Note: the PDK is modified. The flow below ran on ASAP7 with modified .lib files, in which the cells' delays, pin capacitances and power were randomly rescaled. The results are therefore not those of the original ASAP7. The other PDK files (.lef, .gds, wire RC) are unchanged.

===== config.mk =====
export PLATFORM = asap7
export DESIGN_NAME = state_sequencer
export DESIGN_NICKNAME = d
export VERILOG_FILES = /design/src/rtl/state_sequencer_pkg.sv /design/src/rtl/state_sequencer_mem_wait_timer.sv /design/src/rtl/state_sequencer.sv
export SDC_FILE = /design/constraint.sdc
export NUM_CORES = 1
export LEC_CHECK = 0
export ABC_AREA = 1
export BC_NLDM_LIB_FILES = /design/modified/asap7sc7p5t_AO_RVT_FF_nldm_211120.lib /design/modified/asap7sc7p5t_INVBUF_RVT_FF_nldm_220122.lib /design/modified/asap7sc7p5t_OA_RVT_FF_nldm_211120.lib /design/modified/asap7sc7p5t_SIMPLE_RVT_FF_nldm_211120.lib /design/modified/asap7sc7p5t_SEQ_RVT_FF_nldm_220123.lib
export BUFFER_PORTS_ARGS = -buffer_cell BUFx2_ASAP7_75t_R
export CORE_MARGIN = 2
export CORE_UTILIZATION = 30
export CORNER = BC
export DETAILED_ROUTE_END_ITERATION = 16
export GPL_ROUTABILITY_DRIVEN = 0
export PLACE_DENSITY = 0.62
export SYNTH_ARGS = -nofsm -noshare
export SYNTH_HDL_FRONTEND = slang
export SYNTH_HIERARCHICAL = 1
export SYNTH_MINIMUM_KEEP_SIZE = 0
export SYNTH_SLANG_ARGS = --single-unit

===== constraint.sdc =====
# times in ps, capacitances in fF
create_clock -name clk -period 235 [get_ports clk]
set_input_delay 11.75 -clock clk [delete_from_list [all_inputs] [get_ports clk]]
set_output_delay 11.75 -clock clk [all_outputs]
set_load 2 [all_outputs]

===== src/rtl/state_sequencer_pkg.sv =====
// Shared types for the instruction-level sequencer:
// FSM states, decoded instruction classes and control words.
package state_sequencer_pkg;

  typedef enum logic [2:0] {
    S_IDLE,
    S_FETCH,
    S_DECODE,
    S_EXEC,
    S_MEM,
    S_WB,
    S_HALTED
  } seq_state_e;

  typedef enum logic [1:0] {
    I_ALU    = 2'b00,
    I_LOAD   = 2'b01,
    I_STORE  = 2'b10,
    I_BRANCH = 2'b11
  } instr_e;

  localparam logic [1:0] WORD_NONE = 2'b00;
  localparam logic [1:0] WORD_MEM  = 2'b01;
  localparam logic [1:0] WORD_REG  = 2'b10;

endpackage


===== src/rtl/state_sequencer_mem_wait_timer.sv =====
// Counts cycles spent waiting on memory; flags the
// cycle in which the wait budget runs out.
module mem_wait_timer #(
  parameter int MEM_TIMEOUT = 15
) (
  input  logic clk,
  input  logic rst_n,
  input  logic clear,
  input  logic enable,
  output logic expired
);

  localparam int W = $clog2(MEM_TIMEOUT + 1);
  localparam logic [W-1:0] LAST = W'(MEM_TIMEOUT - 1);

  logic [W-1:0] cnt_q;
  logic [W-1:0] cnt_d;

  always_comb begin
    cnt_d = cnt_q;
    if (clear) begin
      cnt_d = '0;
    end else if (enable) begin
      cnt_d = cnt_q + 1'b1;
    end
  end

  always_ff @(posedge clk or negedge rst_n) begin
    if (!rst_n) begin
      cnt_q <= '0;
    end else begin
      cnt_q <= cnt_d;
    end
  end

  // last waiting cycle still without mem_ready
  assign expired = enable && (cnt_q == LAST);

endmodule


===== src/rtl/state_sequencer.sv =====
// Multi-cycle instruction sequencer: fetch, decode,
// execute, memory and write-back control with timeout.
module state_sequencer
  import state_sequencer_pkg::*;
#(
  parameter int MEM_TIMEOUT = 15,
  parameter int CNT_W       = 16
) (
  input  logic             clk,
  input  logic             rst_n,
  input  logic             start,
  input  logic             halt,
  input  logic [1:0]       instr_type,
  input  logic             mem_ready,
  output logic [1:0]       state,
  output logic             ir_write,
  output logic             pc_write,
  output logic             busy,
  output logic             error,
  output logic [CNT_W-1:0] retired
);

  seq_state_e       state_q, state_d;
  instr_e           instr_q, instr_d;
  logic             halt_pend_q, halt_pend_d;
  logic             error_q, error_d;
  logic             ir_write_q, ir_write_d;
  logic             pc_write_q, pc_write_d;
  logic [CNT_W-1:0] retired_q, retired_d;

  logic       busy_w;
  logic       wait_en;
  logic       expired;
  logic       retire;
  seq_state_e after_retire;

  assign wait_en = ((state_q == S_FETCH) || (state_q == S_MEM))
                   && !mem_ready;

  mem_wait_timer #(
    .MEM_TIMEOUT(MEM_TIMEOUT)
  ) u_wait (
    .clk    (clk),
    .rst_n  (rst_n),
    .clear  (state_d != state_q),
    .enable (wait_en),
    .expired(expired)
  );

  always_ff @(posedge clk or negedge rst_n) begin
    if (!rst_n) begin
      state_q     <= S_IDLE;
      instr_q     <= I_ALU;
      halt_pend_q <= 1'b0;
      error_q     <= 1'b0;
      ir_write_q  <= 1'b0;
      pc_write_q  <= 1'b0;
      retired_q   <= '0;
    end else begin
      state_q     <= state_d;
      instr_q     <= instr_d;
      halt_pend_q <= halt_pend_d;
      error_q     <= error_d;
      ir_write_q  <= ir_write_d;
      pc_write_q  <= pc_write_d;
      retired_q   <= retired_d;
    end
  end

  always_comb begin
    state_d      = state_q;
    instr_d      = instr_q;
    error_d      = error_q;
    ir_write_d   = 1'b0;
    pc_write_d   = 1'b0;
    retire       = 1'b0;
    halt_pend_d  = halt_pend_q | (halt & busy_w);
    // a halt seen in the retiring cycle also counts
    after_retire = (halt_pend_q | halt) ? S_HALTED : S_FETCH;
    unique case (state_q)
      S_IDLE: begin
        if (halt) begin
          state_d = S_HALTED;
        end else if (start) begin
          state_d = S_FETCH;
        end
      end
      S_FETCH: begin
        if (mem_ready) begin
          state_d    = S_DECODE;
          ir_write_d = 1'b1;
          pc_write_d = 1'b1;
        end else if (expired) begin
          error_d = 1'b1;
          state_d = S_HALTED;
        end
      end
      S_DECODE: begin
        instr_d = instr_e'(instr_type);
        state_d = S_EXEC;
      end
      S_EXEC: begin
        unique case (instr_q)
          I_ALU:           state_d = S_WB;
          I_LOAD, I_STORE: state_d = S_MEM;
          I_BRANCH: begin
            pc_write_d = 1'b1;
            retire     = 1'b1;
            state_d    = after_retire;
          end
          default:         state_d = S_WB;
        endcase
      end
      S_MEM: begin
        if (mem_ready) begin
          if (instr_q == I_LOAD) begin
            state_d = S_WB;
          end else begin
            retire  = 1'b1;
            state_d = after_retire;
          end
        end else if (expired) begin
          error_d = 1'b1;
          state_d = S_HALTED;
        end
      end
      S_WB: begin
        retire  = 1'b1;
        state_d = after_retire;
      end
      S_HALTED: state_d = S_HALTED;
      default:  state_d = S_IDLE;
    endcase
    retired_d = retire ? retired_q + CNT_W'(1) : retired_q;
  end

  always_comb begin
    state  = WORD_NONE;
    busy_w = 1'b1;
    unique case (state_q)
      S_FETCH, S_MEM:   state  = WORD_MEM;
      S_WB:             state  = WORD_REG;
      S_IDLE, S_HALTED: busy_w = 1'b0;
      default:          state  = WORD_NONE;
    endcase
  end

  assign busy     = busy_w;
  assign error    = error_q;
  assign ir_write = ir_write_q;
  assign pc_write = pc_write_q;
  assign retired  = retired_q;

endmodule


===== asap7_excerpts/config.mk =====
# Some lines of asap7/config.mk
# A value set with ?= is a default, which the design's own settings replace.
export DONT_USE_CELLS          = *x1p*_ASAP7* *xp*_ASAP7*
export DONT_USE_CELLS          += SDF* ICG*
export PLACE_DENSITY ?= 0.60
export MIN_ROUTING_LAYER       ?= M2
export MIN_CLK_ROUTING_LAYER   ?= M4
export MAX_ROUTING_LAYER       ?= M7

===== asap7_excerpts/tech.lef =====
# Some lines of asap7/lef/asap7_tech_1x_201209.lef
LAYER M2
  TYPE ROUTING ;
  DIRECTION HORIZONTAL ;
  WIDTH 0.018 ;
  PITCH 0.045 0.036 ;
END M2
LAYER M3
  TYPE ROUTING ;
  DIRECTION VERTICAL ;
  PITCH 0.036 ;
  WIDTH 0.018 ;
END M3
LAYER M4
  TYPE ROUTING ;
  DIRECTION HORIZONTAL ;
  PITCH 0.048 ;
  WIDTH 0.024 ;
END M4
LAYER M5
  TYPE ROUTING ;
  DIRECTION VERTICAL ;
  PITCH 0.048 ;
  WIDTH 0.024 ;
END M5
LAYER M6
  TYPE ROUTING ;
  DIRECTION HORIZONTAL ;
  PITCH 0.064 ;
  WIDTH 0.032 ;
END M6
LAYER M7
  TYPE ROUTING ;
  DIRECTION VERTICAL ;
  PITCH 0.064 ;
  WIDTH 0.032 ;
  TYPE ROUTING ;
  DIRECTION VERTICAL ;
END M7
# Some lines of asap7/lef/asap7sc7p5t_28_R_1x_220121a.lef
SITE asap7sc7p5t
  CLASS CORE ;
  SIZE 0.054 BY 0.270 ;
END asap7sc7p5t

===== asap7_excerpts/setRC.tcl =====
# Some lines of asap7/setRC.tcl
# Resistance in kohm and capacitance in fF, per um of wire. Final timing uses extracted values instead.
set_layer_rc -layer M2 -resistance 4.62311E-02 -capacitance 1.84542E-01
set_layer_rc -layer M3 -resistance 3.63251E-02 -capacitance 1.53955E-01
set_layer_rc -layer M4 -resistance 2.03083E-02 -capacitance 1.89434E-01
set_layer_rc -layer M5 -resistance 1.93005E-02 -capacitance 1.71593E-01
set_layer_rc -layer M6 -resistance 1.18619E-02 -capacitance 1.76146E-01
set_layer_rc -layer M7 -resistance 1.25311E-02 -capacitance 1.47030E-01
set_wire_rc -signal -resistance 3.23151E-02 -capacitance 1.73323E-01
set_wire_rc -clock -resistance 5.13971E-02 -capacitance 1.44549E-01

===== asap7_excerpts/modified/cells.lib =====
/* Modified .lib (not the original ASAP7 values) */
/* Excerpt of the modified library that the flow read. Cells: for some kinds of gate, the type with
   the most instances after synthesis (run 1). Some cells of the worst setup path after layout (run
   1) are included. Delay tables are given for some arcs of that path, cut to the rows and columns
   near its slews and loads. Where several tables fit an arc's edges, the slowest sets its delay;
   tables that set no delay on this path are left out. Further tables are examples, with their first
   few index points only. All files have the units and conditions of the first. Everything else is
   left out. */
/* /design/modified/asap7sc7p5t_AO_RVT_FF_nldm_211120.lib (modified) */
library (asap7sc7p5t_AO_RVT_FF_nldm_211120) {
  delay_model : table_lookup;
  capacitive_load_unit (1,ff);
  leakage_power_unit : "1pW";
  time_unit : "1ps";
  voltage_unit : "1V";
  input_threshold_pct_fall : 50;
  input_threshold_pct_rise : 50;
  nom_voltage : 0.77;
  output_threshold_pct_fall : 50;
  output_threshold_pct_rise : 50;
  slew_lower_threshold_pct_fall : 10;
  slew_lower_threshold_pct_rise : 10;
  slew_upper_threshold_pct_fall : 90;
  slew_upper_threshold_pct_rise : 90;
  lu_table_template (delay_template_7x7_x1) {
    variable_1 : input_net_transition;
    variable_2 : total_output_net_capacitance;
  }
  cell (AO21x1_ASAP7_75t_R) {
    area : 0.08748;
    leakage_power () {
      value : 77.9143;
    }
    pin (Y) {
      direction : output;
      function : "(A1 * A2) + (B)";
    }
    pin (A1) {
      direction : input;
      capacitance : 0.502206;
      rise_capacitance : 0.502206;
      fall_capacitance : 0.495394;
    }
    pin (A2) {
      direction : input;
      capacitance : 0.51368;
      rise_capacitance : 0.51368;
      fall_capacitance : 0.513541;
    }
    pin (B) {
      direction : input;
      capacitance : 0.513915;
      rise_capacitance : 0.507723;
      fall_capacitance : 0.513915;
    }
  }
  cell (AOI21x1_ASAP7_75t_R) {
    area : 0.11664;
    pin (Y) {
      direction : output;
      function : "(!A1 * !B) + (!A2 * !B)";
      timing () {
        related_pin : "A2";
        timing_sense : negative_unate;
        timing_type : combinational;
        cell_rise (delay_template_7x7_x1) {
          index_1 ("5, 10, 20, 40");
          index_2 ("0.72, 1.44, 2.88");
          values ( \
            "8.10627, 10.0986, 14.0588", \
            "9.38974, 11.4092, 15.3661", \
            "11.3254, 13.6587, 17.9363", \
            "14.11, 16.9366, 21.9141" \
          );
        }
      }
    }
    pin (A1) {
      direction : input;
      capacitance : 1.00423;
      rise_capacitance : 0.990857;
      fall_capacitance : 1.00423;
    }
    pin (A2) {
      direction : input;
      capacitance : 0.882714;
      rise_capacitance : 0.88196;
      fall_capacitance : 0.882714;
    }
    pin (B) {
      direction : input;
      capacitance : 1.00571;
      rise_capacitance : 1.00571;
      fall_capacitance : 1.0037;
    }
  }
}
/* /design/modified/asap7sc7p5t_INVBUF_RVT_FF_nldm_220122.lib (modified) */
library (asap7sc7p5t_INVBUF_RVT_FF_nldm_211120) {
  lu_table_template (delay_template_7x7_x1) {
    variable_1 : input_net_transition;
    variable_2 : total_output_net_capacitance;
  }
  power_lut_template (power_template_7x7_x1) {
    variable_1 : input_transition_time;
    variable_2 : total_output_net_capacitance;
  }
  cell (BUFx6f_ASAP7_75t_R) {
    area : 0.1458;
    leakage_power () {
      value : 294.851;
    }
    pin (Y) {
      direction : output;
      function : "A";
      timing () {
        related_pin : "A";
        timing_sense : positive_unate;
        timing_type : combinational;
        cell_rise (delay_template_7x7_x1) {
          index_1 ("5, 10, 20");
          index_2 ("2.88, 5.76");
          values ( \
            "9.72625, 11.2041", \
            "11.097, 12.5674", \
            "13.3026, 14.7901" \
          );
        }
      }
    }
    pin (A) {
      direction : input;
      capacitance : 1.23984;
      rise_capacitance : 1.23984;
      fall_capacitance : 1.23655;
    }
  }
  cell (INVx1_ASAP7_75t_R) {
    area : 0.04374;
    leakage_power () {
      value : 35.5517;
    }
    pin (Y) {
      direction : output;
      function : "!A";
      internal_power () {
        related_pin : "A";
        rise_power (power_template_7x7_x1) {
          index_1 ("5, 10, 20");
          index_2 ("0.72, 1.44");
          values ( \
            "0.126452, 0.130234", \
            "0.121752, 0.124028", \
            "0.123394, 0.124283" \
          );
        }
      }
    }
    pin (A) {
      direction : input;
      capacitance : 0.560647;
      rise_capacitance : 0.560616;
      fall_capacitance : 0.560647;
    }
  }
  cell (INVx2_ASAP7_75t_R) {
    area : 0.05832;
    pin (Y) {
      direction : output;
      function : "!A";
      timing () {
        related_pin : "A";
        timing_sense : negative_unate;
        timing_type : combinational;
        cell_rise (delay_template_7x7_x1) {
          index_1 ("5, 10");
          index_2 ("1.44, 2.88");
          values ( \
            "3.86402, 5.39974", \
            "4.95919, 6.73812" \
          );
        }
      }
    }
    pin (A) {
      direction : input;
      capacitance : 1.08277;
      rise_capacitance : 1.08198;
      fall_capacitance : 1.08277;
    }
  }
}
/* /design/modified/asap7sc7p5t_OA_RVT_FF_nldm_211120.lib (modified) */
library (asap7sc7p5t_OA_RVT_FF_nldm_211120) {
  lu_table_template (delay_template_7x7_x1) {
    variable_1 : input_net_transition;
    variable_2 : total_output_net_capacitance;
  }
  cell (OA21x2_ASAP7_75t_R) {
    area : 0.10206;
    pin (Y) {
      direction : output;
      function : "(A1 * B) + (A2 * B)";
      timing () {
        related_pin : "B";
        timing_sense : positive_unate;
        timing_type : combinational;
        when : "(A1 * !A2)";
        cell_rise (delay_template_7x7_x1) {
          index_1 ("5, 10");
          index_2 ("1.44, 2.88");
          values ( \
            "16.2206, 18.7715", \
            "17.1387, 19.688" \
          );
        }
      }
    }
    pin (A1) {
      direction : input;
      capacitance : 0.593623;
      rise_capacitance : 0.585715;
      fall_capacitance : 0.593623;
    }
    pin (A2) {
      direction : input;
      capacitance : 0.62255;
      rise_capacitance : 0.62255;
      fall_capacitance : 0.622484;
    }
    pin (B) {
      direction : input;
      capacitance : 0.610868;
      rise_capacitance : 0.610868;
      fall_capacitance : 0.604082;
    }
  }
  cell (OAI21x1_ASAP7_75t_R) {
    area : 0.11664;
    leakage_power () {
      value : 60.4392;
    }
    pin (Y) {
      direction : output;
      function : "(!A1 * !A2) + (!B)";
    }
    pin (A1) {
      direction : input;
      capacitance : 1.18964;
      rise_capacitance : 1.18964;
      fall_capacitance : 1.17592;
    }
    pin (A2) {
      direction : input;
      capacitance : 1.03576;
      rise_capacitance : 1.03451;
      fall_capacitance : 1.03576;
    }
    pin (B) {
      direction : input;
      capacitance : 1.32373;
      rise_capacitance : 1.32314;
      fall_capacitance : 1.32373;
    }
  }
}
/* /design/modified/asap7sc7p5t_SIMPLE_RVT_FF_nldm_211120.lib (modified) */
library (asap7sc7p5t_SIMPLE_RVT_FF_nldm_250407) {
  lu_table_template (delay_template_7x7) {
    variable_1 : input_net_transition;
    variable_2 : total_output_net_capacitance;
  }
  power_lut_template (power_template_7x7) {
    variable_1 : input_transition_time;
    variable_2 : total_output_net_capacitance;
  }
  cell (AND3x1_ASAP7_75t_R) {
    area : 0.08748;
    cell_leakage_power : 56.7444;
    leakage_power () {
      value : 56.7444;
    }
    pin (Y) {
      direction : output;
      function : "(A * B * C)";
    }
    pin (A) {
      direction : input;
      capacitance : 0.705588;
      rise_capacitance : 0.704616;
      fall_capacitance : 0.705588;
    }
    pin (B) {
      direction : input;
      capacitance : 0.661443;
      rise_capacitance : 0.661443;
      fall_capacitance : 0.649378;
    }
    pin (C) {
      direction : input;
      capacitance : 0.69705;
      rise_capacitance : 0.69705;
      fall_capacitance : 0.684156;
    }
  }
  cell (AND5x1_ASAP7_75t_R) {
    area : 0.11664;
    pin (Y) {
      direction : output;
      function : "(A * B * C * D * E)";
      timing () {
        related_pin : "E";
        timing_sense : positive_unate;
        timing_type : combinational;
        cell_fall (delay_template_7x7) {
          index_1 ("5, 10, 20");
          index_2 ("5.76, 11.52");
          values ( \
            "25.7874, 37.7869", \
            "27.3024, 39.3149", \
            "30.3308, 42.3312" \
          );
        }
      }
    }
    pin (A) {
      direction : input;
      capacitance : 0.611043;
      rise_capacitance : 0.609027;
      fall_capacitance : 0.611043;
    }
    pin (B) {
      direction : input;
      capacitance : 0.562722;
      rise_capacitance : 0.562722;
      fall_capacitance : 0.551781;
    }
    pin (C) {
      direction : input;
      capacitance : 0.561196;
      rise_capacitance : 0.561196;
      fall_capacitance : 0.549279;
    }
    pin (D) {
      direction : input;
      capacitance : 0.560848;
      rise_capacitance : 0.560848;
      fall_capacitance : 0.548278;
    }
    pin (E) {
      direction : input;
      capacitance : 0.605237;
      rise_capacitance : 0.605237;
      fall_capacitance : 0.591729;
    }
  }
  cell (NAND2x1_ASAP7_75t_R) {
    area : 0.08748;
    cell_leakage_power : 83.9762;
    leakage_power () {
      value : 83.9762;
    }
    pin (Y) {
      direction : output;
      function : "(!A) + (!B)";
      internal_power () {
        related_pin : "B";
        rise_power (power_template_7x7) {
          index_1 ("5, 10");
          index_2 ("0.72, 1.44");
          values ( \
            "0.230503, 0.252014", \
            "0.210232, 0.228896" \
          );
        }
      }
    }
    pin (A) {
      direction : input;
      capacitance : 1.13293;
      rise_capacitance : 1.13293;
      fall_capacitance : 1.09758;
    }
    pin (B) {
      direction : input;
      capacitance : 1.13458;
      rise_capacitance : 1.13289;
      fall_capacitance : 1.13458;
    }
  }
  cell (NAND2x2_ASAP7_75t_R) {
    area : 0.1458;
    pin (Y) {
      direction : output;
      function : "(!A) + (!B)";
      timing () {
        related_pin : "B";
        timing_sense : negative_unate;
        timing_type : combinational;
        cell_fall (delay_template_7x7) {
          index_1 ("5, 10, 20, 40");
          index_2 ("2.88, 5.76, 11.52");
          values ( \
            "5.59484, 8.06793, 12.9433", \
            "6.79583, 9.31567, 14.2029", \
            "8.38947, 11.6068, 16.748", \
            "10.3173, 14.5915, 21.2131" \
          );
        }
      }
    }
    pin (A) {
      direction : input;
      capacitance : 2.20404;
      rise_capacitance : 2.20404;
      fall_capacitance : 2.138;
    }
    pin (B) {
      direction : input;
      capacitance : 2.33285;
      rise_capacitance : 2.32885;
      fall_capacitance : 2.33285;
    }
  }
  cell (NOR2x1_ASAP7_75t_R) {
    area : 0.08748;
    cell_leakage_power : 43.1205;
    leakage_power () {
      value : 43.1205;
    }
    pin (Y) {
      direction : output;
      function : "(!A * !B)";
      timing () {
        related_pin : "B";
        timing_sense : negative_unate;
        timing_type : combinational;
        cell_fall (delay_template_7x7) {
          index_1 ("5, 10, 20");
          index_2 ("1.44, 2.88, 5.76");
          values ( \
            "7.5121, 10.9504, 17.6406", \
            "8.9816, 12.4534, 19.1861", \
            "11.3122, 15.4542, 22.2862" \
          );
        }
      }
    }
    pin (A) {
      direction : input;
      capacitance : 1.13302;
      rise_capacitance : 1.09486;
      fall_capacitance : 1.13302;
    }
    pin (B) {
      direction : input;
      capacitance : 1.14836;
      rise_capacitance : 1.14836;
      fall_capacitance : 1.14632;
    }
  }
  cell (OR2x2_ASAP7_75t_R) {
    area : 0.08748;
    cell_leakage_power : 65.1474;
    leakage_power () {
      value : 65.1474;
    }
    pin (Y) {
      direction : output;
      function : "(A) + (B)";
      timing () {
        related_pin : "A";
        timing_sense : positive_unate;
        timing_type : combinational;
        cell_rise (delay_template_7x7) {
          index_1 ("5, 10, 20");
          index_2 ("1.44, 2.88, 5.76");
          values ( \
            "12.4268, 14.4759, 18.0883", \
            "13.7846, 15.8284, 19.4475", \
            "16.3437, 18.3875, 21.9969" \
          );
        }
      }
    }
    pin (A) {
      direction : input;
      capacitance : 0.637272;
      rise_capacitance : 0.623277;
      fall_capacitance : 0.637272;
    }
    pin (B) {
      direction : input;
      capacitance : 0.634967;
      rise_capacitance : 0.634967;
      fall_capacitance : 0.634333;
    }
  }
  cell (TIEHIx1_ASAP7_75t_R) {
    area : 0.04374;
    cell_leakage_power : 0.717822;
    leakage_power () {
      value : 0.717822;
    }
    pin (H) {
      direction : output;
      function : "1";
    }
  }
  cell (XOR2x2_ASAP7_75t_R) {
    area : 0.16038;
    cell_leakage_power : 170.338;
    leakage_power () {
      value : 170.338;
    }
    pin (Y) {
      direction : output;
      function : "(A * !B) + (!A * B)";
      timing () {
        related_pin : "A";
        timing_sense : non_unate;
        timing_type : combinational;
        cell_rise (delay_template_7x7) {
          index_1 ("5, 10, 20");
          index_2 ("1.44, 2.88, 5.76");
          values ( \
            "23.2362, 25.8367, 30.2636", \
            "24.7122, 27.3169, 31.7429", \
            "27.2792, 29.886, 34.3148" \
          );
        }
      }
    }
    pin (A) {
      direction : input;
      capacitance : 1.10537;
      rise_capacitance : 1.01978;
      fall_capacitance : 1.10537;
    }
    pin (B) {
      direction : input;
      capacitance : 1.20073;
      rise_capacitance : 1.20073;
      fall_capacitance : 1.19347;
    }
  }
}
/* /design/modified/asap7sc7p5t_SEQ_RVT_FF_nldm_220123.lib (modified) */
library (asap7sc7p5t_SEQ_RVT_FF_nldm_220123) {
  lu_table_template (delay_template_7x7) {
    variable_1 : input_net_transition;
    variable_2 : total_output_net_capacitance;
  }
  power_lut_template (passive_power_template_7x1) {
    variable_1 : input_transition_time;
  }
  cell (DFFASRHQNx1_ASAP7_75t_R) {
    area : 0.37908;
    leakage_power () {
      value : 131.563;
    }
    pin (QN) {
      direction : output;
      function : "IQN";
      timing () {
        related_pin : "CLK";
        timing_sense : non_unate;
        timing_type : rising_edge;
        cell_fall (delay_template_7x7) {
          index_1 ("5, 10, 20, 40");
          index_2 ("2.88, 5.76, 11.52");
          values ( \
            "32.7296, 39.4729, 50.348", \
            "33.8061, 40.5474, 51.4221", \
            "35.7694, 42.511, 53.3837", \
            "38.6657, 45.4128, 56.2922" \
          );
        }
      }
    }
    pin (CLK) {
      direction : input;
      capacitance : 0.472963;
      rise_capacitance : 0.472963;
      fall_capacitance : 0.472781;
      internal_power () {
        when : "(!D * !RESETN * !SETN * !QN)";
        rise_power (passive_power_template_7x1) {
          index_1 ("5, 10");
          values ( \
            "0.224115, 0.220872" \
          );
        }
      }
    }
    pin (D) {
      direction : input;
      capacitance : 0.586023;
      rise_capacitance : 0.586023;
      fall_capacitance : 0.58328;
    }
    pin (RESETN) {
      direction : input;
      capacitance : 0.754734;
      rise_capacitance : 0.754734;
      fall_capacitance : 0.752285;
    }
    pin (SETN) {
      direction : input;
      capacitance : 1.09459;
      rise_capacitance : 1.09238;
      fall_capacitance : 1.09459;
    }
    ff (IQN,IQNN) {
      clear : "!SETN";
      clocked_on : "CLK";
      next_state : "!D";
      preset : "!RESETN";
    }
  }
}

# results with the modified .lib
**Use of the excerpt's cells after synthesis (run 1)**

Instances and area:

| library cell | number | area (sq um) |
|---|---|---|
| INVx1 | 46 | 2.012 |
| NAND2x1 | 39 | 3.412 |
| DFFASRHQNx1 | 29 | 10.993 |
| NOR2x1 | 21 | 1.837 |
| OAI21x1 | 15 | 1.750 |
| AO21x1 | 9 | 0.787 |
| AOI21x1 | 8 | 0.933 |
| XOR2x2 | 6 | 0.962 |
| OA21x2 | 6 | 0.612 |
| INVx2 | 6 | 0.350 |
| AND3x1 | 4 | 0.350 |
| BUFx6f | 3 | 0.437 |
| NAND2x2 | 2 | 0.292 |
| OR2x2 | 2 | 0.175 |
| TIEHIx1 | 2 | 0.087 |
| AND5x1 | 1 | 0.117 |
| types not in the excerpt (16) | 33 | 5.016 |
| all cells | 232 | 30.122 |

**Cell delays on the worst setup path of the routed design (run 1)**

Loads are pin plus wire capacitance. Wire resistance can move a delay away from a plain table lookup.

- Path type: reg-to-reg
- Clock arrival at the launching flip-flop: 31.9 ps

Arcs:

| library cell | timing arc | edge in and out | input wire delay (ps) | input slew (ps) | load capacitance (fF) | arc delay (ps) |
|---|---|---|---|---|---|---|
| DFFASRHQNx1 | CLK->QN | rise->fall | 0.0 | 19.1 | 4.66 | 39.6 |
| INVx3 | A->Y | fall->rise | 0.3 | 26.2 | 3.05 | 8.4 |
| NOR2x2 | B->Y | rise->fall | 0.2 | 10.3 | 3.19 | 9.4 |
| NAND2x2 | B->Y | fall->rise | 0.2 | 15.9 | 4.53 | 11.7 |
| NAND2x2 | B->Y | rise->fall | 0.3 | 15.6 | 3.78 | 8.5 |
| AND2x4 | A->Y | fall->fall | 0.3 | 11.5 | 4.68 | 15.7 |
| AND5x1 | E->Y | fall->fall | 0.3 | 9.0 | 0.69 | 16.4 |
| INVx1 | A->Y | fall->rise | 0.1 | 5.9 | 1.98 | 7.0 |
| AND3x1 | C->Y | rise->rise | 0.1 | 11.0 | 1.96 | 19.6 |
| NAND2x1 | B->Y | rise->fall | 0.2 | 15.0 | 1.34 | 7.2 |
| NAND2x1 | B->Y | fall->rise | 0.1 | 9.2 | 1.36 | 7.8 |
| NOR2x1 | B->Y | rise->fall | 0.2 | 11.3 | 1.64 | 9.7 |
| AOI21x1 | A2->Y | fall->rise | 0.1 | 14.0 | 1.46 | 12.3 |
| NAND3x1 | C->Y | rise->fall | 0.1 | 15.7 | 1.10 | 7.5 |
| INVx2 | A->Y | fall->rise | 0.0 | 9.8 | 2.37 | 6.0 |
| OA21x2 | B->Y | rise->rise | 0.2 | 7.7 | 0.67 | 15.3 |
| OA21x2 | B->Y | rise->rise | 0.0 | 6.9 | 0.65 | 15.2 |

- Arrival: 251.9 ps
- Required time: 257.7 ps
- Setup slack: 5.7 ps

# results with the modified .lib
==> Implementation_results.wiki, run 1 <==
{| class="wikitable"
! Metric !! Value
|-
| Status || complete, no violations
|-
| Endpoint of the worst-slack reg-to-reg timing path || u_wait/cnt_q[0]$_DFFE_PN0P_
|-
| First DRT Iteration DRCs || 15
|-
| Cell row count || 36
|-
| Most frequent standard cell in the layout excluding fill and tap cells || INVx1_ASAP7_75t_R
|-
| Worst setup path start || state_q[2]$_DFF_PN0_
|-
| Ys async rst share || 100%
|-
| Total DRC errors in the routed layout || 0
|-
| Uppermost signal routing layer after detailed routing || M5
|-
| Count of boundary I/O pins || 29
|-
| DIE AREA || 197 µm²
|-
| GRT Residual Overflow || 0
|-
| Area of the core || about 97 µm²
|-
| Clock tree root buffer cell || BUFx2_ASAP7_75t_R
|-
| Buffers added on ports || 28
|-
| Clock tree from TritonCTS || done
|-
| Clock slew at the register clock pins of the worst setup and hold paths || between 15 and 20 ps
|-
| Fraction of layout instances using a drive strength above 1 || a little under a third
|-
| Chip Width || ~14 µm
|-
| Element type at the critical path start || flop
|-
| Routed length on M4 || roughly 43 µm
|-
| Number of instances in the synthesized netlist || about 230
|-
| Slack of the critical path || between 5 and 6 ps
|-
| First-pass iteration count of the detailed router || 4
|-
| Clock insertion delay at the later pin of the skew report || 32 ps
|-
| Pre-CTS setup slack || -0.765 ps
|-
| Via count of the routed design || around 2000
|-
| Slew Limit Fails || 0
|-
| CTS Buffer Depth || 2
|-
| Syn. warnings || 33
|-
| Crit Path Category || reg2reg
|-
| Count of max-cap constraint violations || 0
|-
| Endpoints failing hold || 0
|-
| Half-perimeter wire length after detailed placement || ~440 µm
|-
| Number of different library cells in the post-synthesis netlist || 32
|-
| Synthesized area per cell || approximately 0.13 µm²
|-
| Share of the cycle needed by the critical path after routing || 97.6%
|-
| Die Span Y || about 14 µm
|-
| Sink Count || 29
|-
| Number of buffers created by CTS || 5
|-
| Post-synthesis instance area || about 30 µm²
|-
| Max Fanout on Critical Path || 4
|-
| Layout filler cell count || 521
|-
| Slack of the worst reg-to-reg path || 6 ps
|-
| Max rail drop VDD || between 1.5 and 2 mV
|-
| Starting Density || between 30% and 40%
|-
| Commonest non-fill, non-tap cells in the layout || 46 x INVx1_ASAP7_75t_R, 39 x BUFx2_ASAP7_75t_R, 37 x NAND2x1_ASAP7_75t_R, 29 x DFFASRHQNx1_ASAP7_75t_R, 29 x TIEHIx1_ASAP7_75t_R
|-
| Worst EP required || 258 ps
|-
| Slew Limit Headroom || between 70 and 80%
|-
| Number of global-route vias before repair || ~1800
|-
| Final critical delay including setup and external delays || approximately 230 ps
|-
| Routed WL per cell || 1.46 µm
|-
| Launch instance of the worst register-to-register path || state_q[2]$_DFF_PN0_
|-
| Data arrival time at the worst-slack endpoint || 252 ps
|-
| First-pass GRT wire length || around 900 µm
|-
| Setup TNS Final || 0 ps
|-
| Final setup violating endpoints || 0
|-
| Worst reg2reg path depth || 16
|-
| Most used DFF post-synth || DFFASRHQNx1_ASAP7_75t_R
|-
| M2 Routed Length || around 230 µm
|-
| Pin slew with the least headroom to its limit || roughly 85 ps
|-
| Number of cells in the design after placement || about 360
|-
| Largest net degree at the start of global routing || 30
|-
| Antenna diodes || 0
|-
| Non-filler cells in the finished layout || 380
|-
| Post-route clock skew || approximately 2.8 ps
|-
| Hold slack final || 3.75 ps
|-
| Synth-to-Final Area Change || 22.8%
|-
| P_leak || about 22 nW
|-
| Routed M3 length || between 200 and 300 µm
|-
| Nets || between 300 and 400
|-
| Number of synthesized register bits || 29
|-
| All-Layer GR Usage || between 3 and 4%
|-
| Power density cells || ~5400 nW/µm²
|-
| Kind of capture point of the worst setup path || flop
|-
| Via density per instance || about 5.2
|-
| Maximum frequency from static timing analysis || 4360 MHz
|-
| Remaining number of nets flagged by the antenna check after routing || 0
|-
| Type of the most critical hold path || in2async
|-
| Share of the yosys chip area belonging to registers || between 30% and 40%
|-
| Number of H-tree branching levels || 2
|-
| Final wirelength || approximately 560 µm
|}
-- registers in the layout, summed over array words and instances, names as in the netlist --
name / cells
halt_pend_q: 1
instr_q: 2
ir_write: 1
pc_write: 1
u_wait/cnt_q: 4
state_q: 3
retired: 16
error: 1
-- repair_timing --
item | in CTS | in global routing
hold endpoints to repair | 23 | 0
hold buffers | 5 | 0
pin swaps | 1 | 4
endpoints found under the setup margin | 1 | 1
setup buffers | 2 | 8
gates resized for setup | 1 | 0
-- worst max-delay path, cell delays in order, from the launching register on --
cell and delay, ps:
DFFASRHQNx1_ASAP7_75t_R 40, INVx3_ASAP7_75t_R 8, NOR2x2_ASAP7_75t_R 9, NAND2x2_ASAP7_75t_R 12
NAND2x2_ASAP7_75t_R 9, AND2x4_ASAP7_75t_R 16, AND5x1_ASAP7_75t_R 16, INVx1_ASAP7_75t_R 7
AND3x1_ASAP7_75t_R 20, NAND2x1_ASAP7_75t_R 7, NAND2x1_ASAP7_75t_R 8, NOR2x1_ASAP7_75t_R 10
AOI21x1_ASAP7_75t_R 12, NAND3x1_ASAP7_75t_R 7, INVx2_ASAP7_75t_R 6, OA21x2_ASAP7_75t_R 15
OA21x2_ASAP7_75t_R 15
-- report_power, final --
group	internal [mW]	switching [mW]	total (mW)
clock network	0.0344	0.0681	0.103
registers	0.0856	0	0.0856
logic	0.00266	0.0108	0.0134
-- logic make-up (layout without fill, tap and decap cells) --
group | Yosys count | after routing | synth area share, %
buf+inv | 64 | 113 | 13.2
compound gates | 38 | 38 | 13.6
other cells | 2 | 29 | 0.290
xor+xnor | 7 | 7 | 3.78
simple gates | 92 | 92 | 32.7
flops | 29 | 29 | 36.5
-- final cells by class --
| type | count | area (µm²) | area share [%] |
|---|---|---|---|
| multi-input combinational | 137 | 15.3 | 41.4 |
| sequential | 29 | 11.0 | 29.7 |
| timing repair buffer | 47 | 3.69 | 9.97 |
| inverter | 58 | 2.99 | 8.08 |
| tap | 72 | 2.10 | 5.68 |
| tie | 29 | 1.27 | 3.43 |
| clock buffer | 7 | 0.554 | 1.50 |
| clock inverter | 1 | 0.0875 | 0.236 |
-- cell usage after synthesis (2+ instances only) --
| cell type | n | area (µm²) |
|---|---|---|
| INVx1_ASAP7_75t_R | 46 | 2.01 |
| INVx3_ASAP7_75t_R | 4 | 0.292 |
| NOR2x1_ASAP7_75t_R | 21 | 1.84 |
| NOR3x1_ASAP7_75t_R | 2 | 0.321 |
| NAND2x2_ASAP7_75t_R | 2 | 0.292 |
| NOR2x2_ASAP7_75t_R | 5 | 0.729 |
| XOR2x2_ASAP7_75t_R | 6 | 0.962 |
| NAND3x1_ASAP7_75t_R | 8 | 1.28 |
| OAI21x1_ASAP7_75t_R | 15 | 1.75 |
| NAND3x2_ASAP7_75t_R | 2 | 0.583 |
| BUFx6f_ASAP7_75t_R | 3 | 0.437 |
| OA21x2_ASAP7_75t_R | 6 | 0.612 |
| OR2x2_ASAP7_75t_R | 2 | 0.175 |
| TIEHIx1_ASAP7_75t_R | 2 | 0.0875 |
| AOI21x1_ASAP7_75t_R | 8 | 0.933 |
| DFFASRHQNx1_ASAP7_75t_R | 29 | 11.0 |
| NAND2x1_ASAP7_75t_R | 39 | 3.41 |
| AND3x1_ASAP7_75t_R | 4 | 0.350 |
| AND2x2_ASAP7_75t_R | 2 | 0.175 |
| AO21x1_ASAP7_75t_R | 9 | 0.787 |
| INVx2_ASAP7_75t_R | 6 | 0.350 |
-- worst max-delay path by stage --
| stage | slack, ps | cells past startpoint | endpoint |
|---|---|---|---|
| finish | 6 | 16 | u_wait/cnt_q[0]$_DFFE_PN0P_ |
| global route | -2 | 17 | u_wait/cnt_q[3]$_DFFE_PN0P_ |
| CTS | 1 | 16 | u_wait/cnt_q[0]$_DFFE_PN0P_ |
| detailed placement | -0.8 | 15 | u_wait/cnt_q[0]$_DFFE_PN0P_ |
| global placement | 2 | 15 | u_wait/cnt_q[0]$_DFFE_PN0P_ |
| floorplan | 2 | 17 | u_wait/cnt_q[0]$_DFFE_PN0P_ |
-- metrics by stage --
stage	util, %	power [mW]	area [µm²]
after floorplan	-	0.0941	31.5
after global placement	36.3	0.100	35.1
after detailed placement	36.3	0.100	35.1
after CTS	37.6	0.205	36.3
after global routing	38.3	0.212	37.0
final	38.3	0.202	37.0
-- metal layers --
metal	vias up	global-route usage, %
M1	807	-
M2	1089	7.99
M3	77	6.53
M4	18	1.55
M5	0	0.947
M6	0	0
M7	-	0
Note: power is estimated with default switching activity, not from simulation.
==> run 2, diff against run 1 <==
==> constraint.sdc (replaced) <==
# times in ps, capacitances in fF
create_clock -name clk -period 235 [get_ports clk]
set_input_delay 47 -clock clk [delete_from_list [all_inputs] [get_ports clk]]
set_output_delay 47 -clock clk [all_outputs]
set_load 2 [all_outputs]
# results with the modified .lib
==> Implementation_results.wiki, run 2 (synthesized netlist as in run 1, its figures left out) <==
{| class="wikitable"
! Metric !! Value
|-
| Standard cell with the maximum stage delay on the critical path || DFFASRHQNx1_ASAP7_75t_R
|-
| Starting Density || 31.2% (unchanged)
|-
| Final wirelength || 533 µm (-4.0%)
|-
| Cell row count || 36 (unchanged)
|-
| Max Fanout on Critical Path || 4 (unchanged)
|-
| Slew Limit Headroom || 73.8% (+0.31 points)
|-
| Clock tree root buffer cell || BUFx2_ASAP7_75t_R
|-
| Pin slew with the least headroom to its limit || 83.8 ps (-0.982 ps)
|-
| Kind of capture point of the worst setup path || flop
|-
| GR M3 Demand/Resource || 6.53% (unchanged)
|-
| Share of the cycle needed by the critical path after routing || 96.7% (-0.89 points)
|-
| Switching pwr || 0.0767 mW (-2.8%)
|-
| Element type at the critical path start || flop
|-
| Via count of the routed design || 1943 (-2.4%)
|-
| Part of the total power dissipated in sequential elements || 37.1% (-5.4 points)
|-
| DIE AREA || 197 µm² (unchanged)
|-
| Pre-CTS setup slack || -0.729 ps (+0.0361 ps)
|-
| Worst EP required || 258 ps (about the same)
|-
| Number of H-tree branching levels || 2 (unchanged)
|-
| Hold Buf Count CTS || 0 (-5)
|-
| Largest net degree at the start of global routing || 30 (unchanged)
|-
| Worst hold start || halt_pend_q$_DFF_PN0_
|-
| Final setup violating endpoints || 0 (unchanged)
|-
| All-Layer GR Usage || 3.42% (-0.059 points)
|-
| CTS Buffer Depth || 2 (unchanged)
|-
| Chip Width || 14.0 µm (unchanged)
|-
| Type of the most critical hold path || reg2reg
|-
| GRT Residual Overflow || 0 (unchanged)
|-
| Buffers added on ports || 28 (unchanged)
|-
| Worst path top cell family by delay || simple AND/OR/NAND/NOR gates
|-
| First-pass iteration count of the detailed router || 2 (-2)
|-
| Critical path buffers and inverters || 3 (unchanged)
|-
| Clock insertion delay at the later pin of the skew report || 32 ps (about the same)
|-
| Half-perimeter wire length after detailed placement || 427 µm (-1.8%)
|-
| Endpoints failing hold || 0 (unchanged)
|-
| Commonest non-fill, non-tap cells in the layout || 46 x INVx1_ASAP7_75t_R, 37 x NAND2x1_ASAP7_75t_R, 34 x BUFx2_ASAP7_75t_R, 29 x DFFASRHQNx1_ASAP7_75t_R, 29 x TIEHIx1_ASAP7_75t_R
|-
| Total internal power || 0.154 mW (+26%)
|-
| Highest cell delay on the worst timing path || 41 ps (+2 ps)
|-
| Fraction of M4 tracks used by global routing || 1.67% (+0.12 points)
|-
| Layer with the highest usage after global routing || M2
|-
| Count of boundary I/O pins || 29 (unchanged)
|-
| Sw Share || 33.2% (-5.9 points)
|-
| Count of max-cap constraint violations || 0 (unchanged)
|-
| Slack of the critical path || 7.82 ps (+2.08 ps)
|-
| Cells along the critical path || INVx8 -> NOR2x2 -> NAND2x1 -> NAND2x2 -> AND2x4 -> AND5x1 -> INVx1 -> AND3x1 -> NAND2x1 -> NAND2x1 -> NOR2x1 -> AOI21x1 -> NAND3x1 -> INVx2 -> OA21x2 -> OA21x2
|-
| Crit Path Category || reg2reg
|-
| Global routing usage on M2 || 7.64% (-0.35 points)
|-
| Setup TNS Final || 0 ps (unchanged)
|-
| Data arrival time at the worst-slack endpoint || 250 ps (-2 ps)
|-
| Status || complete, no violations
|-
| Antenna diodes || 0 (unchanged)
|-
| Via density per instance || 5.18 (-1.1%)
|-
| Final critical delay including setup and external delays || 227 ps (-2.08 ps)
|-
| First DRT Iteration DRCs || 9 (-6)
|-
| Power, Total || 0.231 mW (+14%)
|-
| Clock tree from TritonCTS || done
|-
| Max rail drop VDD || 1.83 mV (+15%)
|-
| Post-route clock skew || 3.06 ps (+0.299 ps)
|-
| P_leak || 21.6 nW (about the same)
|-
| Number of buffers created by CTS || 5 (unchanged)
|-
| Die Span Y || 14.0 µm (unchanged)
|-
| Total DRC errors in the routed layout || 0 (unchanged)
|-
| Clock slew at the register clock pins of the worst setup and hold paths || 18 ps (about the same)
|-
| Synth-to-Final Area Change || 22.5%
|-
| Maximum frequency from static timing analysis || 4400 MHz (+0.92%)
|-
| Cell with the most instances on the worst path || NAND2x1_ASAP7_75t_R
|-
| Number of flip-flops in the largest register || 16 (unchanged)
|-
| Area of the core || 96.6 µm² (unchanged)
|-
| Launch instance of the worst register-to-register path || state_q[1]$_DFF_PN0_
|-
| Power density cells || 6260 nW/µm² (+15%)
|-
| Worst setup path start || state_q[1]$_DFF_PN0_
|-
| Remaining number of nets flagged by the antenna check after routing || 0 (unchanged)
|-
| Sink Count || 29 (unchanged)
|-
| Most frequent standard cell in the layout excluding fill and tap cells || INVx1_ASAP7_75t_R
|-
| Number of global-route vias before repair || 1843 (+0.55%)
|-
| Clk network pwr share || 57.5% (+6.6 points)
|-
| Routed WL per cell || 1.42 µm (-2.7%)
|-
| Combinational share of power || 5.4% (-1.3 points)
|-
| First-pass GRT wire length || 866 µm (-2.4%)
|-
| Fraction of layout instances using a drive strength above 1 || 30.4% (-1.1 points)
|-
| Nets || 309 (-1.6%)
|-
| Slew Limit Fails || 0 (unchanged)
|}
==> run 2: cell type report <==
type | instances | area [µm²]
inverter | 58 | 2.99
tie | 29 | 1.27
multi-input combinational | 137 | 15.3
tap | 72 | 2.10
fill | 477 | 59.7
timing repair buffer | 42 | 3.32
sequential | 29 | 11.0
clock buffer | 8 | 0.904
==> run 2: stage by stage <==
stage	instance area (µm²)	cells	util, %	hold slack, ps
2_1_floorplan	31.5	259	-	27.3
3_3_place_gp	35.1	358	36.4	28.1
3_5_place_dp	35.1	358	36.4	28.2
4_1_cts	36.3	368	37.6	28.3
5_1_grt	36.9	375	38.2	28.1
6_report	36.9	375	38.2	28.1
==> run 2: power groups by stage <==
stage          logic [mW]  clock network [mW]  registers (mW)
2_1_floorplan     0.00591                   0          0.0882
3_3_place_gp       0.0125                   0          0.0882
3_5_place_dp       0.0125                   0          0.0882
4_1_cts            0.0125               0.135          0.0856
5_1_grt            0.0136               0.140          0.0855
6_report           0.0124               0.133          0.0856
==> run 2: per-layer routing <==
layer | up-vias | routed length (µm)
M7 | - | 0
M6 | 0 | 0
M5 | 0 | 10
M4 | 15 | 47
M3 | 87 | 253
M2 | 1044 | 221
M1 | 797 | -
==> run 2: repair_timing <==
item                                    4_1_cts  5_1_grt
endpoints found under the hold margin         0        0
pin swaps                                     1        5
gates resized for setup                       1        0
endpoints found under the setup margin        1        1
setup buffers                                 2        7
==> run 2: path summary, 6_finish.rpt <==
check | to | slack [ps] | cells after the start
max in group asynchronous | retired[11]$_DFFE_PN0P_ | 186 | 1
worst max-delay path | u_wait/cnt_q[0]$_DFFE_PN0P_ | 8 | 16
worst min register to register | halt_pend_q$_DFF_PN0_ | 28 | 1
min in group asynchronous | u_wait/cnt_q[2]$_DFFE_PN0P_ | 32 | 1
worst max register to register | u_wait/cnt_q[0]$_DFFE_PN0P_ | 8 | 16
worst min-delay path | halt_pend_q$_DFF_PN0_ | 28 | 1
==> run 3, diff against run 2 <==
--- a/config.mk
+++ b/config.mk
@@ -9,11 +9,11 @@
 export BC_NLDM_LIB_FILES = /design/modified/asap7sc7p5t_AO_RVT_FF_nldm_211120.lib /design/modified/asap7sc7p5t_INVBUF_RVT_FF_nldm_220122.lib /design/modified/asap7sc7p5t_OA_RVT_FF_nldm_211120.lib /design/modified/asap7sc7p5t_SIMPLE_RVT_FF_nldm_211120.lib /design/modified/asap7sc7p5t_SEQ_RVT_FF_nldm_220123.lib
 export BUFFER_PORTS_ARGS = -buffer_cell BUFx2_ASAP7_75t_R
 export CORE_MARGIN = 2
-export CORE_UTILIZATION = 30
+export CORE_UTILIZATION = 53
 export CORNER = BC
 export DETAILED_ROUTE_END_ITERATION = 16
 export GPL_ROUTABILITY_DRIVEN = 0
-export PLACE_DENSITY = 0.62
+export PLACE_DENSITY = 0.9
 export SYNTH_ARGS = -nofsm -noshare
 export SYNTH_HDL_FRONTEND = slang
 export SYNTH_HIERARCHICAL = 1
==> constraint.sdc (replaced) <==
# times in ps, capacitances in fF
create_clock -name clk -period 235 [get_ports clk]
set_input_delay 23.5 -clock clk [delete_from_list [all_inputs] [get_ports clk]]
set_output_delay 23.5 -clock clk [all_outputs]
set_load 2 [all_outputs]
# results with the modified .lib
==> Implementation_results.wiki, run 3 (synthesized netlist as in run 1, its figures left out) <==
{| class="wikitable"
! Metric !! Value
|-
| Clock tree root buffer cell || BUFx2_ASAP7_75t_R
|-
| Area taken by flip-flops and latches || 11.0 µm² (unchanged)
|-
| Switching pwr || 0.0737 mW (-3.8%)
|-
| Total DRC errors in the routed layout || 0 (unchanged)
|-
| Number of H-tree branching levels || 2 (unchanged)
|-
| Buffers added on ports || 28 (unchanged)
|-
| Routed WL per cell || 1.51 µm (+5.9%)
|-
| Hold slack final || 7.00 ps (-21.1 ps)
|-
| Final critical delay including setup and external delays || 230 ps (+2.66 ps)
|-
| Slack of the worst reg-to-reg path || 5 ps (-3 ps)
|-
| Worst Setup EP || u_wait/cnt_q[0]$_DFFE_PN0P_
|-
| Final setup violating endpoints || 0 (unchanged)
|-
| Clock slew at the register clock pins of the worst setup and hold paths || 17 ps (about the same)
|-
| Number of global-route vias before repair || 1897 (+2.9%)
|-
| Cells along the critical path || INVx8 -> NOR2x2 -> NAND2x1 -> NAND2x2 -> AND2x4 -> AND5x1 -> INVx1 -> AND3x1 -> INVx1 -> NAND2x1 -> OAI21x1 -> OAI21x1 -> NAND3x1 -> INVx2 -> OA21x2 -> OA21x2
|-
| Fraction of layout instances using a drive strength above 1 || 30.1% (-0.23 points)
|-
| Pin slew with the least headroom to its limit || 79.6 ps (-4.14 ps)
|-
| Antenna diodes || 0 (unchanged)
|-
| Clock insertion delay at the later pin of the skew report || 31 ps (about the same)
|-
| Hold Buf Count CTS || 0 (unchanged)
|-
| Number of flip-flops in the largest register || 16 (unchanged)
|-
| GR M3 Demand/Resource || 10.6% (+4.0 points)
|-
| Part of the total power dissipated in sequential elements || 37.7% (+0.6 points)
|-
| Status || complete, no violations
|-
| Total internal power || 0.154 mW (-0.18%)
|-
| Sw Share || 32.4% (-0.82 points)
|-
| Fraction of M4 tracks used by global routing || 1.93% (+0.26 points)
|-
| Count of max-cap constraint violations || 0 (unchanged)
|-
| Via density per instance || 5.70 (+10%)
|-
| Combinational share of power || 5.3% (about the same)
|-
| Max rail drop VDD || 1.51 mV (-17%)
|-
| P_leak || 21.6 nW (-0.42%)
|-
| Synth-to-Final Area Change || 20.6%
|-
| First-pass iteration count of the detailed router || 3 (+1)
|-
| Share of the cycle needed by the critical path after routing || 97.8% (+1.1 points)
|-
| Most frequent standard cell in the layout excluding fill and tap cells || INVx1_ASAP7_75t_R
|-
| Clk network pwr share || 57.0% (-0.5 points)
|-
| Power density cells || 6260 nW/µm² (+0.11%)
|-
| Pre-CTS setup slack || -1.50 ps (-0.772 ps)
|-
| Endpoints failing hold || 0 (unchanged)
|-
| All-Layer GR Usage || 5.05% (+1.6 points)
|-
| Layer with the highest usage after global routing || M3
|-
| Count of boundary I/O pins || 29 (unchanged)
|-
| Data arrival time at the worst-slack endpoint || 252 ps (about the same)
|-
| GRT Residual Overflow || 0 (unchanged)
|-
| Endpoint of the worst-slack reg-to-reg timing path || u_wait/cnt_q[0]$_DFFE_PN0P_
|-
| Element type at the critical path start || flop
|-
| Nets || 308 (-0.32%)
|-
| Slack of the critical path || 5.16 ps (-2.66 ps)
|-
| Clock tree from TritonCTS || done
|-
| Via count of the routed design || 2029 (+4.4%)
|-
| Final wirelength || 536 µm (+0.56%)
|-
| Half-perimeter wire length after detailed placement || 430 µm (+0.56%)
|-
| Chip Width || 11.5 µm (-18%)
|-
| Launch instance of the worst register-to-register path || state_q[1]$_DFF_PN0_
|-
| Starting Density || 55.4% (+24 points)
|-
| Commonest non-fill, non-tap cells in the layout || 46 x INVx1_ASAP7_75t_R, 37 x NAND2x1_ASAP7_75t_R, 34 x BUFx2_ASAP7_75t_R, 29 x DFFASRHQNx1_ASAP7_75t_R, 29 x TIEHIx1_ASAP7_75t_R
|-
| Number of buffers created by CTS || 5 (unchanged)
|-
| Worst hold start || instr_type[1]
|-
| Slew Limit Fails || 0 (unchanged)
|-
| Layout filler cell count || 265 (-44%)
|-
| Worst EP required || 257 ps (about the same)
|-
| Kind of capture point of the worst setup path || flop
|-
| Sink Count || 29 (unchanged)
|-
| Remaining number of nets flagged by the antenna check after routing || 0 (unchanged)
|-
| First DRT Iteration DRCs || 91 (+82)
|-
| CTS Buffer Depth || 2 (unchanged)
|-
| Type of the most critical hold path || in2reg
|-
| Highest cell delay on the worst timing path || 41 ps (about the same)
|-
| Die Span Y || 11.5 µm (-18%)
|-
| First-pass GRT wire length || 893 µm (+3.1%)
|-
| Worst setup path start || state_q[1]$_DFF_PN0_
|-
| Final design utilization || 66.9% (+29 points)
|-
| Largest net degree at the start of global routing || 30 (unchanged)
|-
| Global routing usage on M2 || 10.4% (+2.8 points)
|-
| Worst reg2reg path depth || 16 (unchanged)
|-
| Slew Limit Headroom || 75.1% (+1.3 points)
|-
| Crit Path Category || reg2reg
|-
| Area of combinational cells with multiple inputs || 15.3 µm² (unchanged)
|-
| Standard cell with the maximum stage delay on the critical path || DFFASRHQNx1_ASAP7_75t_R
|-
| Post-route clock skew || 2.54 ps (-0.525 ps)
|-
| Area of the core || 54.3 µm² (-44%)
|-
| Max Fanout on Critical Path || 4 (unchanged)
|-
| DIE AREA || 133 µm² (-32%)
|-
| Cell row count || 27 (-25%)
|-
| Maximum frequency from static timing analysis || 4350 MHz (-1.2%)
|}
run 3: routing by layer:
layer / part of all wire [%] / routed length [µm]
M7: 0 / 0
M6: 0 / 0
M5: 3.0 / 16
M4: 8.6 / 46
M3: 53 / 283
M2: 35 / 189
run 3: worst min-delay path by stage:
stage,to,slack [ps],cells past startpoint
global placement,halt_pend_q$_DFF_PN0_,28,1
global route,instr_q[1]$_DFFE_PN0P_,5,2
CTS,instr_q[1]$_DFFE_PN0P_,7,2
floorplan,error$_DFFE_PN0P_,12,0
detailed placement,halt_pend_q$_DFF_PN0_,28,1
finish,instr_q[1]$_DFFE_PN0P_,7,2
run 3: repair_timing:
action	CTS	global route
resized for setup	2	0
setup buffers	2	7
hold endpoints to repair	0	0
cloned	0	0
setup endpoints to repair	1	1
pin swaps	1	5
run 3: power groups by stage:
| stage | clock network [mW] | registers [mW] | logic, mW |
|---|---|---|---|
| after floorplan | 0 | 0.0882 | 0.00591 |
| after global placement | 0 | 0.0882 | 0.0119 |
| after detailed placement | 0 | 0.0882 | 0.0120 |
| after CTS | 0.131 | 0.0857 | 0.0120 |
| after global routing | 0.139 | 0.0855 | 0.0131 |
| final | 0.130 | 0.0857 | 0.0121 |
run 3: cell type report:
class | instances | area share (%)
inverters | 58 | 8.23
repair buffers | 41 | 9.07
flip-flops and latches | 29 | 30.3
tie cells | 29 | 3.49
clock buffers | 8 | 2.49
well taps | 54 | 4.33
multi-input cells | 137 | 42.1
run 3: worst max-delay path, delay by kind of cell, from the launching register on:
kind	cells	cell delay (ps)
AND/OR/NAND/NOR	8	91
buffers and inverters	4	30
flip-flops	1	41
AO/OA/AOI/OAI	4	55
run 3: through the flow:
stage	total power [mW]	cell area (µm²)	instances	TNS, ps
CTS	0.229	35.7	349	0
finish	0.228	36.3	356	0
floorplan	0.0941	31.5	259	0
detailed placement	0.100	34.5	339	-1.50
global placement	0.100	34.5	339	0
global route	0.238	36.3	356	-1.22
